### src/rtl/frame_buffer_rotator_if.sv
// frame_buffer_rotator_if: vsync inputs and buffer-index/address outputs of the frame rotator
interface frame_buffer_rotator_if #(
    parameter int NUM_READERS = 1,
    parameter int PORT_W      = 2,
    parameter int ADDR_W      = 32
);
    logic                          enable;
    logic                          wr_vsync;
    logic [NUM_READERS-1:0]        rd_vsync;
    logic [PORT_W-1:0]             wr_port;
    logic [ADDR_W-1:0]             wr_base;
    logic [NUM_READERS*PORT_W-1:0] rd_port;
    logic [NUM_READERS*ADDR_W-1:0] rd_base;
    logic [PORT_W-1:0]             latest_port;
    logic                          latest_valid;
    logic [15:0]                   dropped_count;
    logic [15:0]                   frame_count;

    modport master (
        output enable, wr_vsync, rd_vsync,
        input  wr_port, wr_base, rd_port, rd_base, latest_port, latest_valid, dropped_count, frame_count
    );

    modport slave (
        input  enable, wr_vsync, rd_vsync,
        output wr_port, wr_base, rd_port, rd_base, latest_port, latest_valid, dropped_count, frame_count
    );
endinterface

### src/rtl/frame_buffer_rotator.sv
// frame_buffer_rotator: N-buffer frame rotation between one writer and several readers
module frame_buffer_rotator #(
    parameter int              NUM_BUFFERS  = 3,
    parameter int              NUM_READERS  = 1,
    parameter int              PORT_W       = 2,
    parameter int              ADDR_W       = 32,
    parameter logic [ADDR_W-1:0] BASE_ADDR    = '0,
    parameter logic [ADDR_W-1:0] FRAME_STRIDE = ADDR_W'(32'h0009_6000)
) (
    input logic                   clk,
    input logic                   reset,
    frame_buffer_rotator_if.slave bus
);
    if (NUM_BUFFERS < NUM_READERS + 2) begin : g_bad_buffers
        $error("frame_buffer_rotator: NUM_BUFFERS must be >= NUM_READERS+2");
    end
    if ((1 << PORT_W) < NUM_BUFFERS) begin : g_bad_port_w
        $error("frame_buffer_rotator: PORT_W too narrow for NUM_BUFFERS");
    end

    logic [PORT_W-1:0]      wr_q, wr_d, lat_q;
    logic [PORT_W-1:0]      rd_q [NUM_READERS];
    logic [PORT_W-1:0]      rd_d [NUM_READERS];
    logic [ADDR_W-1:0]      wr_base_q;
    logic [ADDR_W-1:0]      rd_base_q [NUM_READERS];
    logic                   val_q, fetched_q, en_wr, any_fetch, drop;
    logic [15:0]            drop_q, frame_q;
    logic [NUM_BUFFERS-1:0] used;

    function automatic logic [ADDR_W-1:0] base_of(input logic [PORT_W-1:0] p);
        return BASE_ADDR + ADDR_W'(p) * FRAME_STRIDE;
    endfunction

    // Reader hand-off: a pulsing reader takes the latest completed buffer as it stood before this edge
    always_comb begin
        any_fetch = 1'b0;
        for (int i = 0; i < NUM_READERS; i++) begin
            rd_d[i] = rd_q[i];
            if (bus.enable && bus.rd_vsync[i] && val_q) begin
                rd_d[i]   = lat_q;
                any_fetch = 1'b1;
            end
        end
        en_wr = bus.enable && bus.wr_vsync;
        drop  = en_wr && val_q && !fetched_q && !any_fetch;
    end

    // Writer's next buffer: lowest index not being completed now and not held by any reader next cycle
    always_comb begin
        used = '0;
        wr_d = wr_q;
        for (int b = 0; b < NUM_BUFFERS; b++) begin
            used[b] = (wr_q == PORT_W'(b));
            for (int i = 0; i < NUM_READERS; i++) used[b] = used[b] | (rd_d[i] == PORT_W'(b));
        end
        for (int b = NUM_BUFFERS - 1; b >= 0; b--) if (!used[b]) wr_d = PORT_W'(b);
    end

    // Rotation state, base addresses and frame/drop counters
    always_ff @(posedge clk) begin
        if (reset) begin
            wr_q      <= '0;
            wr_base_q <= BASE_ADDR;
            lat_q     <= '0;
            val_q     <= 1'b0;
            fetched_q <= 1'b0;
            drop_q    <= '0;
            frame_q   <= '0;
            for (int i = 0; i < NUM_READERS; i++) begin
                rd_q[i]      <= PORT_W'(1);
                rd_base_q[i] <= BASE_ADDR + FRAME_STRIDE;
            end
        end else begin
            for (int i = 0; i < NUM_READERS; i++) begin
                rd_q[i]      <= rd_d[i];
                rd_base_q[i] <= base_of(rd_d[i]);
            end
            if (any_fetch) fetched_q <= 1'b1;
            if (en_wr) begin
                lat_q     <= wr_q;
                val_q     <= 1'b1;
                fetched_q <= 1'b0;
                frame_q   <= frame_q + 16'd1;
                wr_q      <= wr_d;
                wr_base_q <= base_of(wr_d);
                if (drop && drop_q != 16'hFFFF) drop_q <= drop_q + 16'd1;
            end
        end
    end

    // The writer must never share a buffer with a reader or the latest completed frame
    always_ff @(posedge clk) begin
        if (!reset && val_q)
            for (int i = 0; i < NUM_READERS; i++) assert (wr_q != rd_q[i] && wr_q != lat_q);
    end

    assign bus.wr_port       = wr_q;
    assign bus.wr_base       = wr_base_q;
    assign bus.latest_port   = lat_q;
    assign bus.latest_valid  = val_q;
    assign bus.dropped_count = drop_q;
    assign bus.frame_count   = frame_q;

    for (genvar i = 0; i < NUM_READERS; i++) begin : g_rd
        assign bus.rd_port[i*PORT_W +: PORT_W] = rd_q[i];
        assign bus.rd_base[i*ADDR_W +: ADDR_W] = rd_base_q[i];
    end
endmodule

### src/flat_wrapper.sv
// flat-port wrapper written by rule: the top's interface ports become plain ports
module frame_buffer_rotator_flat 
#(
    parameter int              NUM_BUFFERS  = 3,
    parameter int              NUM_READERS  = 1,
    parameter int              PORT_W       = 2,
    parameter int              ADDR_W       = 32,
    parameter logic [ADDR_W-1:0] BASE_ADDR    = '0,
    parameter logic [ADDR_W-1:0] FRAME_STRIDE = ADDR_W'(32'h0009_6000)
)
  (clk, reset, bus_enable, bus_wr_vsync, bus_rd_vsync, bus_wr_port, bus_wr_base, bus_rd_port, bus_rd_base, bus_latest_port, bus_latest_valid, bus_dropped_count, bus_frame_count);
  frame_buffer_rotator_if #(.NUM_READERS(NUM_READERS), .PORT_W(PORT_W), .ADDR_W(ADDR_W)) bus_i ();
  input logic clk;
  input logic reset;
  input wire logic [$bits(bus_i.enable)-1:0] bus_enable;
  input wire logic [$bits(bus_i.wr_vsync)-1:0] bus_wr_vsync;
  input wire logic [$bits(bus_i.rd_vsync)-1:0] bus_rd_vsync;
  output wire logic [$bits(bus_i.wr_port)-1:0] bus_wr_port;
  output wire logic [$bits(bus_i.wr_base)-1:0] bus_wr_base;
  output wire logic [$bits(bus_i.rd_port)-1:0] bus_rd_port;
  output wire logic [$bits(bus_i.rd_base)-1:0] bus_rd_base;
  output wire logic [$bits(bus_i.latest_port)-1:0] bus_latest_port;
  output wire logic [$bits(bus_i.latest_valid)-1:0] bus_latest_valid;
  output wire logic [$bits(bus_i.dropped_count)-1:0] bus_dropped_count;
  output wire logic [$bits(bus_i.frame_count)-1:0] bus_frame_count;
  assign bus_i.enable = bus_enable;
  assign bus_i.wr_vsync = bus_wr_vsync;
  assign bus_i.rd_vsync = bus_rd_vsync;
  assign bus_wr_port = bus_i.wr_port;
  assign bus_wr_base = bus_i.wr_base;
  assign bus_rd_port = bus_i.rd_port;
  assign bus_rd_base = bus_i.rd_base;
  assign bus_latest_port = bus_i.latest_port;
  assign bus_latest_valid = bus_i.latest_valid;
  assign bus_dropped_count = bus_i.dropped_count;
  assign bus_frame_count = bus_i.frame_count;
  frame_buffer_rotator #(.NUM_BUFFERS(NUM_BUFFERS), .NUM_READERS(NUM_READERS), .PORT_W(PORT_W), .ADDR_W(ADDR_W), .BASE_ADDR(BASE_ADDR), .FRAME_STRIDE(FRAME_STRIDE)) u_core (.clk(clk), .reset(reset), .bus(bus_i));
endmodule
### config.mk
export PLATFORM = asap7
export DESIGN_NAME = frame_buffer_rotator_flat
export DESIGN_NICKNAME = d
export VERILOG_FILES = /design/src/rtl/frame_buffer_rotator_if.sv /design/src/rtl/frame_buffer_rotator.sv /design/src/flat_wrapper.sv
export SDC_FILE = /design/constraint.sdc
export NUM_CORES = 1
export LEC_CHECK = 0
export BUFFER_PORTS_ARGS = -buffer_cell BUFx2_ASAP7_75t_R
export CAP_MARGIN = 20
export CELL_PAD_IN_SITES_DETAIL_PLACEMENT = 2
export CELL_PAD_IN_SITES_GLOBAL_PLACEMENT = 2
export CORE_MARGIN = 0.75
export CORE_UTILIZATION = 29
export CORNER = TC
export CTS_CLUSTER_DIAMETER = 5
export DETAILED_ROUTE_END_ITERATION = 6
export HOLD_SLACK_MARGIN = 5.0
export PLACE_DENSITY = 0.88
export SYNTH_ARGS = -nofsm -noshare
export SYNTH_HDL_FRONTEND = slang
export SYNTH_SLANG_ARGS = --single-unit
### constraint.sdc
# times in ps, capacitances in fF
create_clock -name clk -period 346 [get_ports clk]
set_input_delay 17.3 -clock clk [delete_from_list [all_inputs] [get_ports clk]]
set_output_delay 17.3 -clock clk [all_outputs]
set_load 3 [all_outputs]
Word-level counts from Yosys, hierarchy flattened
Memory sizes are Yosys's and may differ from the RTL's.
Cells that the tools add are included.
{"block": "totals", "reg_bits": 47, "mem_bits_rw": 11, "in_bits": 5, "output_inout_bits": 103, "wordCells": 48, "mem_count": 2}
{"block": "classes", "addsub": 2, "n_mul": 2, "n_eq_ne": 5, "mux": 12, "bitwise_logic": 3, "n_reduce_logical": 15}
{"name": "u_core.rd_base_q", "words": 1, "word_bits": 9, "read_ports": 1, "rd_clocked_by_memory_dff": 0, "wr": 1, "line": "frame_buffer_rotator.sv:25", "source": "logic [ADDR_W-1:0] rd_base_q [NUM_READERS];"}
{"name": "u_core.rd_q", "words": 1, "word_bits": 2, "read_ports": 1, "rd_clocked_by_memory_dff": 0, "wr": 1, "line": "frame_buffer_rotator.sv:22", "source": "logic [PORT_W-1:0] rd_q [NUM_READERS];"}
{"op": "$add A16 B1 Y16 const B", "count": 2}
{"op": "$mul A2 B7 Y9 const B", "count": 2}
{"op": "$ne A16 B16 Y1 const B", "count": 1}
{"op": "$mux W2", "count": 5}
{"op": "$mux W9", "count": 1}
{"op": "$reduce_or A9 Y1", "count": 1}
{"op": "$logic_and A1 B1 Y1", "count": 7}
{"op": "$mux W1", "count": 6}
{"op": "$eq A2 B1 Y1 const B", "count": 2}
{"op": "$eq A2 B2 Y1 const B", "count": 2}
{"op": "$logic_not A2 Y1", "count": 2}
{"op": "$reduce_or A2 Y1", "count": 2}
{"op": "$or A1 B1 Y1", "count": 3}
{"op": "$logic_not A1 Y1", "count": 2}
{"op": "$reduce_and A2 Y1", "count": 1}

Depth between registers and ports, before layout
Gate-level depths: netlist (run 1).
{"block": "depth", "word_depth": 9, "mapped_depth": 6, "depth_no_buf": 5}

Least setup slack after synthesis (run 1)
No wires, ideal clock.
{"block": "synth_timing", "path_kind": "register -> register", "from": "reg u_core.drop_q[1], in the netlist u_core.bus.dropped_count[1]", "to": "reg u_core.drop_q[5], in the netlist u_core.bus.dropped_count[5]", "setup_time_ps": 17.4, "arrival_time_ps": 265.8, "t_required_ps": 328.6, "slack_ps": 62.8, "stages_incl_launch_ff": 7, "path_buffers": 1, "period_less_slack_ps": 283.2, "cell_sequence": "DFFHQNx1 OR5x1 BUFx3 OR4x2 OA211x2 XNOR2x2 AND2x2"}
{"block": "synth_between", "elab_chain_len": 3, "word_cells_on_any_way": 4, "classes_between": "1 x add/sub; 1 x eq/ne; 2 x reduce/logical"}
{"item": "start, declared", "line": "frame_buffer_rotator.sv:27", "source": "logic [15:0] drop_q, frame_q;"}
{"item": "start signal, assigned", "line": "frame_buffer_rotator.sv:86", "source": "if (drop && drop_q != 16'hFFFF) drop_q <= drop_q + 16'd1;"}
{"item": "branches (longest 3 deep; another with $add A16 B1 Y16)"}
Several ways; the timed one is not identified.
A chain may end at the register's enable or synchronous reset.

Final worst setup path (run 1)
{"block": "layout_timing", "from": "reg u_core.frame_q[0], in the netlist u_core.bus.frame_count[0]", "to": "reg u_core.frame_q[9], in the netlist u_core.bus.frame_count[9]"}
{"block": "layout_between", "elab_chain_len": 1}
{"item": "start, declared", "line": "frame_buffer_rotator.sv:27"}
{"item": "start signal, assigned", "line": "frame_buffer_rotator.sv:83", "source": "frame_q <= frame_q + 16'd1;"}
{"item": "$add A16 B1 Y16", "line": "frame_buffer_rotator.sv:83"}
No other way between the ends.

==> results_dict.tcl, run 1 <==
set metrics [dict create \
    hold-path-endpoint "u_core.bus.wr_base[20]" \
    synth_area_per_cell_sq_um 0.115 \
    wire_length_of_the_first_global_routing_pass_mm 1.20 \
    final_period_minus_worst_setup_slack_ps 283 \
    fmax_mhz 3530 \
    setup.reg_to_reg.worst_slack_ps 63 \
    crit-reg2reg-capture "u_core.bus.frame_count[9]" \
    clk_transition_reported_paths_ps 25 \
    worstReg2RegStart "u_core.bus.frame_count[0]" \
    dr_wl_m4_um 62 \
    floorplan.die.height_um 12.5 \
    postSynthRegisterBits 45 \
    timing_worst_setup_path_type "flop to flop" \
    detailedRoute.firstPassIterationCount 4 \
    fp.dieArea_sq_um 157 \
    synth_largest_area_cell "DFFHQNx1" \
    crit_chain "OR2x2, OR5x1, OR5x1, XNOR2x2, AND2x2" \
    critPathMostFrequentCell "OR5x1" \
    drt_first_iter_violations 42 \
    worst_ir_drop_vdd_v 0.00225 \
    h_tree_depth 2 \
    globalplace.congestion 0.501 \
    timing.max_slew.rel_slack_pct 66.9 \
    num_io_pins 108 \
    required_time_of_the_worst_setup_path_ps 392 \
    synthDominantCellAreaShare_pct 37.3 \
    drt-wirelength-per-cell_um 1.71 \
    post-route-drc-count 0 \
    drt-m2-wl_um 272 \
    seq_area_frac_synth_pct 37.3 \
    yosys_warnings 1 \
    async_flop_share_pct 0 \
    fp-row-count 40 \
    routed_wirelength_um 753 \
    postLayoutSetupSlackWorst_ps 62.7 \
    clockRootBuffer "BUFx4" \
    cts_sinks 45 \
    synth.distinct_cells 28 \
    run_status "complete, no violations" \
    clock_path_buffers 2 \
    p_leak_nw 36.8 \
    start_util_pct 29.7 \
    tightest_slew_ps 106 \
    timing.hold.worst.start "bus_enable" \
    antenna-diode-count 0 \
    hold-path-cell-count 3 \
    layout-drive-gt1-share_pct 32.1 \
    hold_violations 0 \
    post_synthesis_cell_area_sq_um 35.2 \
    worstSetupStartpointType "flop" \
    place.detailed.hpwl_um 602 \
    maxSlewViolCount 0 \
    rsz_0062_raised_after_global_routing "no" \
    cp_data_arrival_time_ps 330 \
    worst_hold_margin_ps 10.4 \
    cap_viol_max_count 0 \
    drtAntennaViolNets 0 \
    crit_path_max_fanout 6 \
    num-nets-final 365 \
    core_box_area_sq_um 118 \
    grtUsageTotal_pct 5.89 \
    syn_to_final_growth_pct 15.7 \
    postCtsResizedCells 0 \
    cts-buffers-inserted 5 \
    slowest_stage "OR5x1" \
    num_vias 2488 \
    critical-path-max-stage-delay_ps 66 \
    m3_routed_wl_um 369 \
    final_core_utilization_pct 34.4 \
    synthTopCellsByArea "DFFHQNx1 37%, BUFx2 14%, INVx1 6.6%" \
    worst_hold_path_type "primary input to flop" \
    placement.io_buffers 58 \
    preCtsSetupSlack_ps 60.9 \
    die_w_um 12.5 \
    count_of_mapped_cells_out_of_synthesis 305 \
    insertion_delay_ps 57 \
    clock_tree_from_tritoncts "done" \
    power.total_mw 0.298 \
    fin_tns_setup_ps 0 \
    power_per_cell_area_mw_per_mm2 7330 \
    ys_dominant_reg_cell "DFFHQNx1" \
    grt_max_degree 21 \
    worst_setup_path_end_kind "flop" \
    reg2reg_depth 5 \
    first_global_vias 2672 \
    finalClockSkew_ps 3.39 \
    grt_residual_overflow 0 \
    final_report_setup_violation_count 0 \
    route.detailed.vias_per_inst 5.64 \
    finalCritPeriodShare_pct 81.9 \
]
[cell usage in the layout (no fill, tap or decap)]
cell,count
AND2x2,12
AND3x1,16
AND4x1,2
AND5x1,2
AO21x1,8
AO221x1,2
AO32x1,1
AOI211x1,3
AOI21x1,5
BUFx10,2
BUFx2,62
BUFx3,7
BUFx4,5
DFFHQNx1,45
INVx1,53
NAND2x1,16
NOR2x1,5
NOR3x1,2
OA211x2,9
OA21x2,1
OA31x2,1
OAI21x1,6
OR2x2,5
OR3x1,10
OR4x1,13
OR4x2,1
OR5x1,6
TIELOx1,49
XNOR2x1,1
XNOR2x2,11
[kinds of logic (layout without fill, tap and decap cells)]
logic type | after synthesis | in the layout | synth area share, %
AOI/OAI and AO/OA | 36 | 36 | 12.2
xor gates and xnor gates | 12 | 12 | 5.51
buffers and inverters | 121 | 129 | 20.7
DFF | 45 | 45 | 37.3
other | 1 | 49 | 0.124
and+or+nand+nor | 90 | 90 | 24.2
[Yosys cell counts, types with 2 or more instances]
library cell  instances
OAI21x1               6
INVx1                53
NOR3x1                2
AO221x1               2
AND4x1                2
OR3x1                10
OR5x1                 6
AND3x1               16
OR2x2                 5
AOI21x1               5
OR4x1                13
AND2x2               12
NAND2x1              16
OA211x2               9
AO21x1                8
XNOR2x2              11
AOI211x1              3
BUFx2                67
NOR2x1                5
AND5x1                2
DFFHQNx1             45
[area by class of cell]
type / count / area (sq um)
Tie cell: 49 / 2.14
Sequential cell: 45 / 13.1
Timing Repair Buffer: 68 / 5.06
Multi-Input combinational cell: 138 / 14.7
Fill cell: 740 / 77.7
Tap cell: 80 / 2.33
Clock buffer: 8 / 0.991
Inverter: 53 / 2.32
[per-layer routing]
metal,share of wire [%],global-route usage (%)
M2,36,11.7
M7,0,0
M4,8.2,2.79
M5,6.5,2.05
M3,49,12.3
M6,0,0
[where the power goes]
| group | internal, mW | switching, mW | total, mW |
|---|---|---|---|
| Clock | 0.0532 | 0.0487 | 0.102 |
| Sequential | 0.157 | 0.00244 | 0.159 |
| Combinational | 0.0103 | 0.0272 | 0.0375 |
| Total | 0.220 | 0.0783 | 0.298 |
[how the worst max path moves through the flow]
| stage | startpoint | end | slack [ps] | cells past startpoint |
|---|---|---|---|---|
| after floorplan | u_core.bus.dropped_count[1] | u_core.bus.dropped_count[5] | 63 | 6 |
| after global placement | u_core.bus.frame_count[7] | u_core.bus.frame_count[15] | 64 | 5 |
| after detailed placement | u_core.bus.frame_count[0] | u_core.bus.frame_count[9] | 61 | 5 |
| after CTS | u_core.bus.frame_count[0] | u_core.bus.frame_count[9] | 61 | 5 |
| after global routing | u_core.bus.dropped_count[3] | u_core.bus.dropped_count[11] | 55 | 5 |
| final | u_core.bus.frame_count[0] | u_core.bus.frame_count[9] | 63 | 5 |
[worst max-delay path, delay by kind of cell (launching register included)]
family,cells,cell delay (ps)
flip-flops,1,65
AND/OR/NAND/NOR,4,176
XOR/XNOR,1,32
[metrics by stage]
step / std cells / area, sq um
4_1_cts: 441 / 40.7
3_5_place_dp: 430 / 39.5
3_3_place_gp: 430 / 39.5
2_1_floorplan: 353 / 37.3
5_1_grt: 441 / 40.7
6_report: 441 / 40.7
[registers in the layout, summed over array words and instances, names as in the netlist]
signal and flops:
u_core.bus.frame_count 16, u_core.bus.latest_port 2, u_core.bus.wr_base 2, u_core.bus.wr_port 1, u_core.fetched_q 1, u_core.bus.latest_valid 1, u_core.rd_base_q 6, u_core.bus.dropped_count 16
[repair_timing]
action                                 in CTS  in global routing
endpoints found under the hold margin       8                  0
hold buffers                                3                  0
setup buffers                               0                  0
Power figures use the tool's default switching activity.
==> run 2, diff against run 1 <==
--- a/config.mk
+++ b/config.mk
@@ -10,12 +10,12 @@
 export CELL_PAD_IN_SITES_DETAIL_PLACEMENT = 2
 export CELL_PAD_IN_SITES_GLOBAL_PLACEMENT = 2
 export CORE_MARGIN = 0.75
-export CORE_UTILIZATION = 29
+export CORE_UTILIZATION = 26
 export CORNER = TC
 export CTS_CLUSTER_DIAMETER = 5
 export DETAILED_ROUTE_END_ITERATION = 6
 export HOLD_SLACK_MARGIN = 5.0
-export PLACE_DENSITY = 0.88
+export PLACE_DENSITY = 0.84
 export SYNTH_ARGS = -nofsm -noshare
 export SYNTH_HDL_FRONTEND = slang
 export SYNTH_SLANG_ARGS = --single-unit
==> constraint.sdc (replaced) <==
# times in ps, capacitances in fF
create_clock -name clk -period 230 [get_ports clk]
set_input_delay 11.5 -clock clk [delete_from_list [all_inputs] [get_ports clk]]
set_output_delay 11.5 -clock clk [all_outputs]
set_load 3 [all_outputs]
==> run 2 against run 1 <==
The run now ends with negative setup slack unresolved. Total power is 52% higher. Final cell count increased by 15%. Core utilization grew 1.2 points. Flip-flop and latch count unchanged. Setup slack got worse by 100 ps. Non-clock buffer count grew 63. Sequential share of layout area fell by 4.3 points. Critical path depth is the same. Hold slack worse by 1.6 ps. Combinational power up 76%. Die area increased by 10%. Clock skew down 0.11 ps. Critical endpoint is now u_core.bus.dropped_count[1].
==> results_dict.tcl, run 2 (synthesis gave the netlist of run 1 again) <==
set metrics [dict create \
    cts-buffers-inserted 5 \
    globalplace.congestion 0.509 \
    clock_path_buffers 2 \
    first_global_vias 2918 \
    power_per_cell_area_mw_per_mm2 9670 \
    commonest_non_fill_non_tap_cells_in_the_layout "63 x BUFx3, 60 x BUFx2, 52 x INVx1, 49 x TIELOx1, 45 x DFFHQNx1" \
    routed_wirelength_um 859 \
    start_util_pct 26.7 \
    antenna-diode-count 0 \
    drt_first_iter_violations 43 \
    failed_checks "negative setup slack" \
    worstSetupStartpointType "flop" \
    global_route.usage.m3_pct 13.6 \
    grtUsagem4_pct 2.33 \
    finalCritPeriodShare_pct 116 \
    critical-path-max-stage-delay_ps 56 \
    grt.m2_usage_pct 12.2 \
    place.detailed.hpwl_um 682 \
    layout-drive-gt1-share_pct 43.4 \
    grt_max_degree 23 \
    final_core_utilization_pct 35.6 \
    floorplan.die.height_um 13.1 \
    p_leak_nw 50.6 \
    insertion_delay_ps 57 \
    global_route.peak_usage_layer "M3" \
    syn_to_final_growth_pct 33.2 \
    cts_sinks 45 \
    clock_tree_from_tritoncts "done" \
    clock_power_share_pct 32.8 \
    post-route-drc-count 0 \
    route.detailed.vias_per_inst 5.43 \
    hold_violations 0 \
    cp_data_arrival_time_ps 314 \
    timing_worst_setup_path_type "flop to flop" \
    layout_commonest_cell "BUFx3" \
    worst_ir_drop_vdd_v 0.00280 \
    pwr-share-comb_pct 14.6 \
    h_tree_depth 2 \
    final_report_setup_violation_count 25 \
    final_period_minus_worst_setup_slack_ps 268 \
    fin_tns_setup_ps -547 \
    switching_share_pct 26.8 \
    run_status "finished with violations" \
    finalClockSkew_ps 3.27 \
    crit_path_max_fanout 7 \
    num_io_pins 108 \
    power.total_mw 0.453 \
    rsz_0062_raised_after_global_routing "yes" \
    postLayoutSetupSlackWorst_ps -37.9 \
    crit_chain "OR5x1, OR4x2, OA211x2, XNOR2x2, AND2x2" \
    drt-wirelength-per-cell_um 1.69 \
    worst_hold_margin_ps 8.86 \
    core_box_area_sq_um 132 \
    grt_residual_overflow 0 \
    pwr-share-seq_pct 52.6 \
    placement.io_buffers 58 \
    slowest_stage "DFFHQNx1" \
    finalNonFillerCells 508 \
    grtUsageTotal_pct 6.18 \
    switchingPower_mw 0.121 \
    placedCellCount 482 \
    die_w_um 13.1 \
    drtAntennaViolNets 0 \
    clockRootBuffer "BUFx4" \
    num-nets-final 428 \
    wire_length_of_the_first_global_routing_pass_mm 1.39 \
    maxSlewViolCount 0 \
    p_int_mw 0.332 \
    fp-row-count 42 \
    detailedRoute.firstPassIterationCount 2 \
    fp.dieArea_sq_um 172 \
    timing.max_slew.rel_slack_pct 79.1 \
    worst_hold_path_type "primary input to flop" \
    fmax_mhz 3730 \
    tightest_slew_ps 67.0 \
    cap_viol_max_count 0 \
    worst_setup_path_end_kind "flop" \
    required_time_of_the_worst_setup_path_ps 277 \
    clk_transition_reported_paths_ps 26 \
    num_vias 2757 \
]
run 2: changes by cell type in the layout (fill, tap and decap cells not counted), sizes merged:
cell / change
BUF: +63
run 2: worst paths after layout:
kind | depth (start not counted) | slack, ps | to | start
worst max register to register | 5 | -38 | u_core.bus.dropped_count[1] | u_core.bus.dropped_count[4]
worst max-delay path | 5 | -38 | u_core.bus.dropped_count[1] | u_core.bus.dropped_count[4]
worst min register to register | 2 | 66 | u_core.bus.wr_base[14] | u_core.bus.wr_base[14]
worst min-delay path | 4 | 9 | u_core.fetched_q | bus_enable
run 2: worst max-delay path, delay by kind of cell (launching register included):
family                    cells  cell delay (ps)
AOI/OAI and AO/OA             1               42
and+or+nand+nor               3              127
xor gates and xnor gates      1               31
DFF                           1               56
run 2: timing repair:
item | CTS | global route
pin swaps | 29 | 12
setup buffers | 12 | 5
endpoints found under the hold margin | 7 | 0
hold buffers | 2 | 0
endpoints found under the setup margin | 24 | 29
gates resized for setup | 5 | 7
run 2: power groups by stage:
stage               combinational [mW]  clock (mW)  sequential (mW)
finish                          0.0661       0.149            0.239
global route                    0.0697       0.159            0.239
CTS                             0.0649       0.152            0.239
detailed placement              0.0630           0            0.249
global placement                0.0624           0            0.248
floorplan                       0.0603           0            0.249
run 2: layout make-up:
cell class	instances	area (sq um)
tie cells	49	2.14
fillers	838	84.8
repair buffers	131	11.1
clock buffers	8	0.948
multi-input cells	138	14.8
well taps	84	2.45
inverters	53	2.33
flip-flops and latches	45	13.1
run 2: per-layer routing:
metal	vias up	wire [um]
M7	-	0
M6	0	0
M5	0	29
M4	64	51
M3	134	442
M2	1443	335
M1	1116	-
run 2: through the flow:
stage	setup WS (ps)	area [sq um]
detailed placement	-44.0	43.9
global route	-43.2	46.9
finish	-37.9	46.9
CTS	-38.3	46.2
floorplan	-52.7	37.3
global placement	-36.2	43.9
==> run 3, diff against run 2 <==
--- a/config.mk
+++ b/config.mk
@@ -7,15 +7,13 @@
 export LEC_CHECK = 0
 export BUFFER_PORTS_ARGS = -buffer_cell BUFx2_ASAP7_75t_R
 export CAP_MARGIN = 20
-export CELL_PAD_IN_SITES_DETAIL_PLACEMENT = 2
-export CELL_PAD_IN_SITES_GLOBAL_PLACEMENT = 2
 export CORE_MARGIN = 0.75
-export CORE_UTILIZATION = 26
+export CORE_UTILIZATION = 37
 export CORNER = TC
 export CTS_CLUSTER_DIAMETER = 5
 export DETAILED_ROUTE_END_ITERATION = 6
 export HOLD_SLACK_MARGIN = 5.0
-export PLACE_DENSITY = 0.84
+export PLACE_DENSITY = 0.73
 export SYNTH_ARGS = -nofsm -noshare
 export SYNTH_HDL_FRONTEND = slang
 export SYNTH_SLANG_ARGS = --single-unit
==> run 3 against run 2 <==
The flow still finishes with violations (negative setup slack). Final area down 3.6%. Die area is 27% lower. Register-to-register slack got worse by 5 ps. Core utilization rose by 14 points. Flip-flop and latch count stayed put. First-iteration DRC count is 7.0% higher. Total power shrank 4.9%.
==> results_dict.tcl, run 3 (synthesis gave the netlist of run 1 again) <==
set metrics [dict create \
    cap_viol_max_count 0 \
    pwr-share-comb_pct 14.9 \
    crit_chain "OR5x1, OR4x2, OA211x2, XNOR2x2, AND2x2" \
    worst_setup_path_end_kind "flop" \
    final_period_minus_worst_setup_slack_ps 272 \
    fillers 508 \
    core_box_area_sq_um 91.9 \
    h_tree_depth 2 \
    finalClockSkew_ps 5.74 \
    routed_wirelength_um 673 \
    power_per_cell_area_mw_per_mm2 9540 \
    postLayoutSetupSlackWorst_ps -42.5 \
    finalCritPeriodShare_pct 118 \
    worst_ir_drop_vdd_v 0.00299 \
    grt_max_degree 33 \
    maxSlewViolCount 0 \
    num_io_pins 108 \
    fp-row-count 35 \
    worst_hold_path_type "primary input to flop" \
    tightest_slew_ps 78.4 \
    hold_violations 0 \
    rsz_0062_raised_after_global_routing "yes" \
    crit_path_max_fanout 7 \
    drt_first_iter_violations 46 \
    post-route-drc-count 0 \
    placement.io_buffers 58 \
    cp_data_arrival_time_ps 317 \
    worst_hold_margin_ps 7.07 \
    crit_family "simple AND/OR/NAND/NOR gates" \
    slowest_stage "DFFHQNx1" \
    worstSetupStartpointType "flop" \
    fmax_mhz 3670 \
    place_area_sq_um 43.0 \
    final_report_setup_violation_count 24 \
    preCtsSetupSlack_ps -37.9 \
    clockRootBuffer "BUFx2" \
    clk_transition_reported_paths_ps 41 \
    grtUsageTotal_pct 6.67 \
    pwr-share-seq_pct 55.2 \
    cts-buffers-inserted 5 \
    commonest_non_fill_non_tap_cells_in_the_layout "66 x BUFx2, 58 x BUFx3, 52 x INVx1, 49 x TIELOx1, 45 x DFFHQNx1" \
    insertion_delay_ps 55 \
    wire_length_of_the_first_global_routing_pass_mm 1.11 \
    clock_power_share_pct 30.0 \
    first_global_vias 2709 \
    antenna-diode-count 0 \
    fp.dieArea_sq_um 127 \
    switching_share_pct 27.5 \
    switchingPower_mw 0.118 \
    p_int_mw 0.312 \
    grt_residual_overflow 0 \
    num_vias 2713 \
    finalNonFillerCells 485 \
    timing_worst_setup_path_type "flop to flop" \
    die_w_um 11.3 \
    layout-drive-gt1-share_pct 41.9 \
    drtAntennaViolNets 0 \
    fin_tns_setup_ps -667 \
    cts_sinks 45 \
    final_core_utilization_pct 49.2 \
    clock_tree_from_tritoncts "done" \
    placedCellCount 463 \
    timing.max_slew.rel_slack_pct 75.5 \
    layout_commonest_cell "BUFx2" \
    clock_path_buffers 2 \
    place.detailed.hpwl_um 535 \
    start_util_pct 38.3 \
    failed_checks "negative setup slack" \
    syn_to_final_growth_pct 28.4 \
    required_time_of_the_worst_setup_path_ps 275 \
    final_area_sq_um 45.2 \
    detailedRoute.firstPassIterationCount 2 \
    p_leak_nw 47.5 \
    num-nets-final 419 \
    power.total_mw 0.431 \
    run_status "finished with violations" \
    floorplan.die.height_um 11.3 \
    drt-wirelength-per-cell_um 1.39 \
    globalplace.congestion 0.495 \
    number_of_buffers_and_inverters_on_the_critical_path 0 \
    route.detailed.vias_per_inst 5.59 \
    critical-path-max-stage-delay_ps 61 \
]
run 3: layer usage:
metal	GRT usage, %	wire length [um]
M2	13.7	255
M3	13.2	302
M4	2.88	68
M5	2.82	47
M6	0	0
M7	0	0
run 3: tightest hold or removal path, cell delays in order:
cell and delay, ps:
BUFx2 17, OR4x1 27, OAI21x1 11, AND3x1 15
run 3: repair_timing:
item	CTS	global route
setup endpoints to repair	27	30
gates resized for setup	2	2
setup buffers	6	6
pin swaps	22	14
endpoints found under the hold margin	10	0
hold buffers	3	0
run 3: worst paths after layout:
kind / startpoint / slack, ps / endpoint / cells past startpoint
worst max-delay path: u_core.bus.dropped_count[4] / -42 / u_core.bus.dropped_count[1] / 5
worst min-delay path: bus_rd_vsync / 7 / u_core.bus.dropped_count[12] / 4
worst max register to register: u_core.bus.dropped_count[4] / -42 / u_core.bus.dropped_count[1] / 5
worst min register to register: u_core.bus.wr_base[14] / 66 / u_core.bus.wr_base[14] / 2
run 3: cell type report:
cell class                 instances  area [sq um]  area share, %
tie                               49          2.14           4.75
tap                               70          2.04           4.52
timing repair buffer             122          9.96           22.0
clock buffer                       8         0.802           1.78
multi-input combinational        138          14.8           32.7
sequential                        45          13.1           29.1
inverter                          53          2.33           5.16
run 3: power groups by stage:
stage	Clock, mW	Sequential (mW)	Combinational [mW]
after floorplan	0	0.249	0.0603
after global placement	0	0.248	0.0614
after detailed placement	0	0.248	0.0618
after CTS	0.132	0.238	0.0630
after global routing	0.138	0.238	0.0671
final	0.129	0.238	0.0641
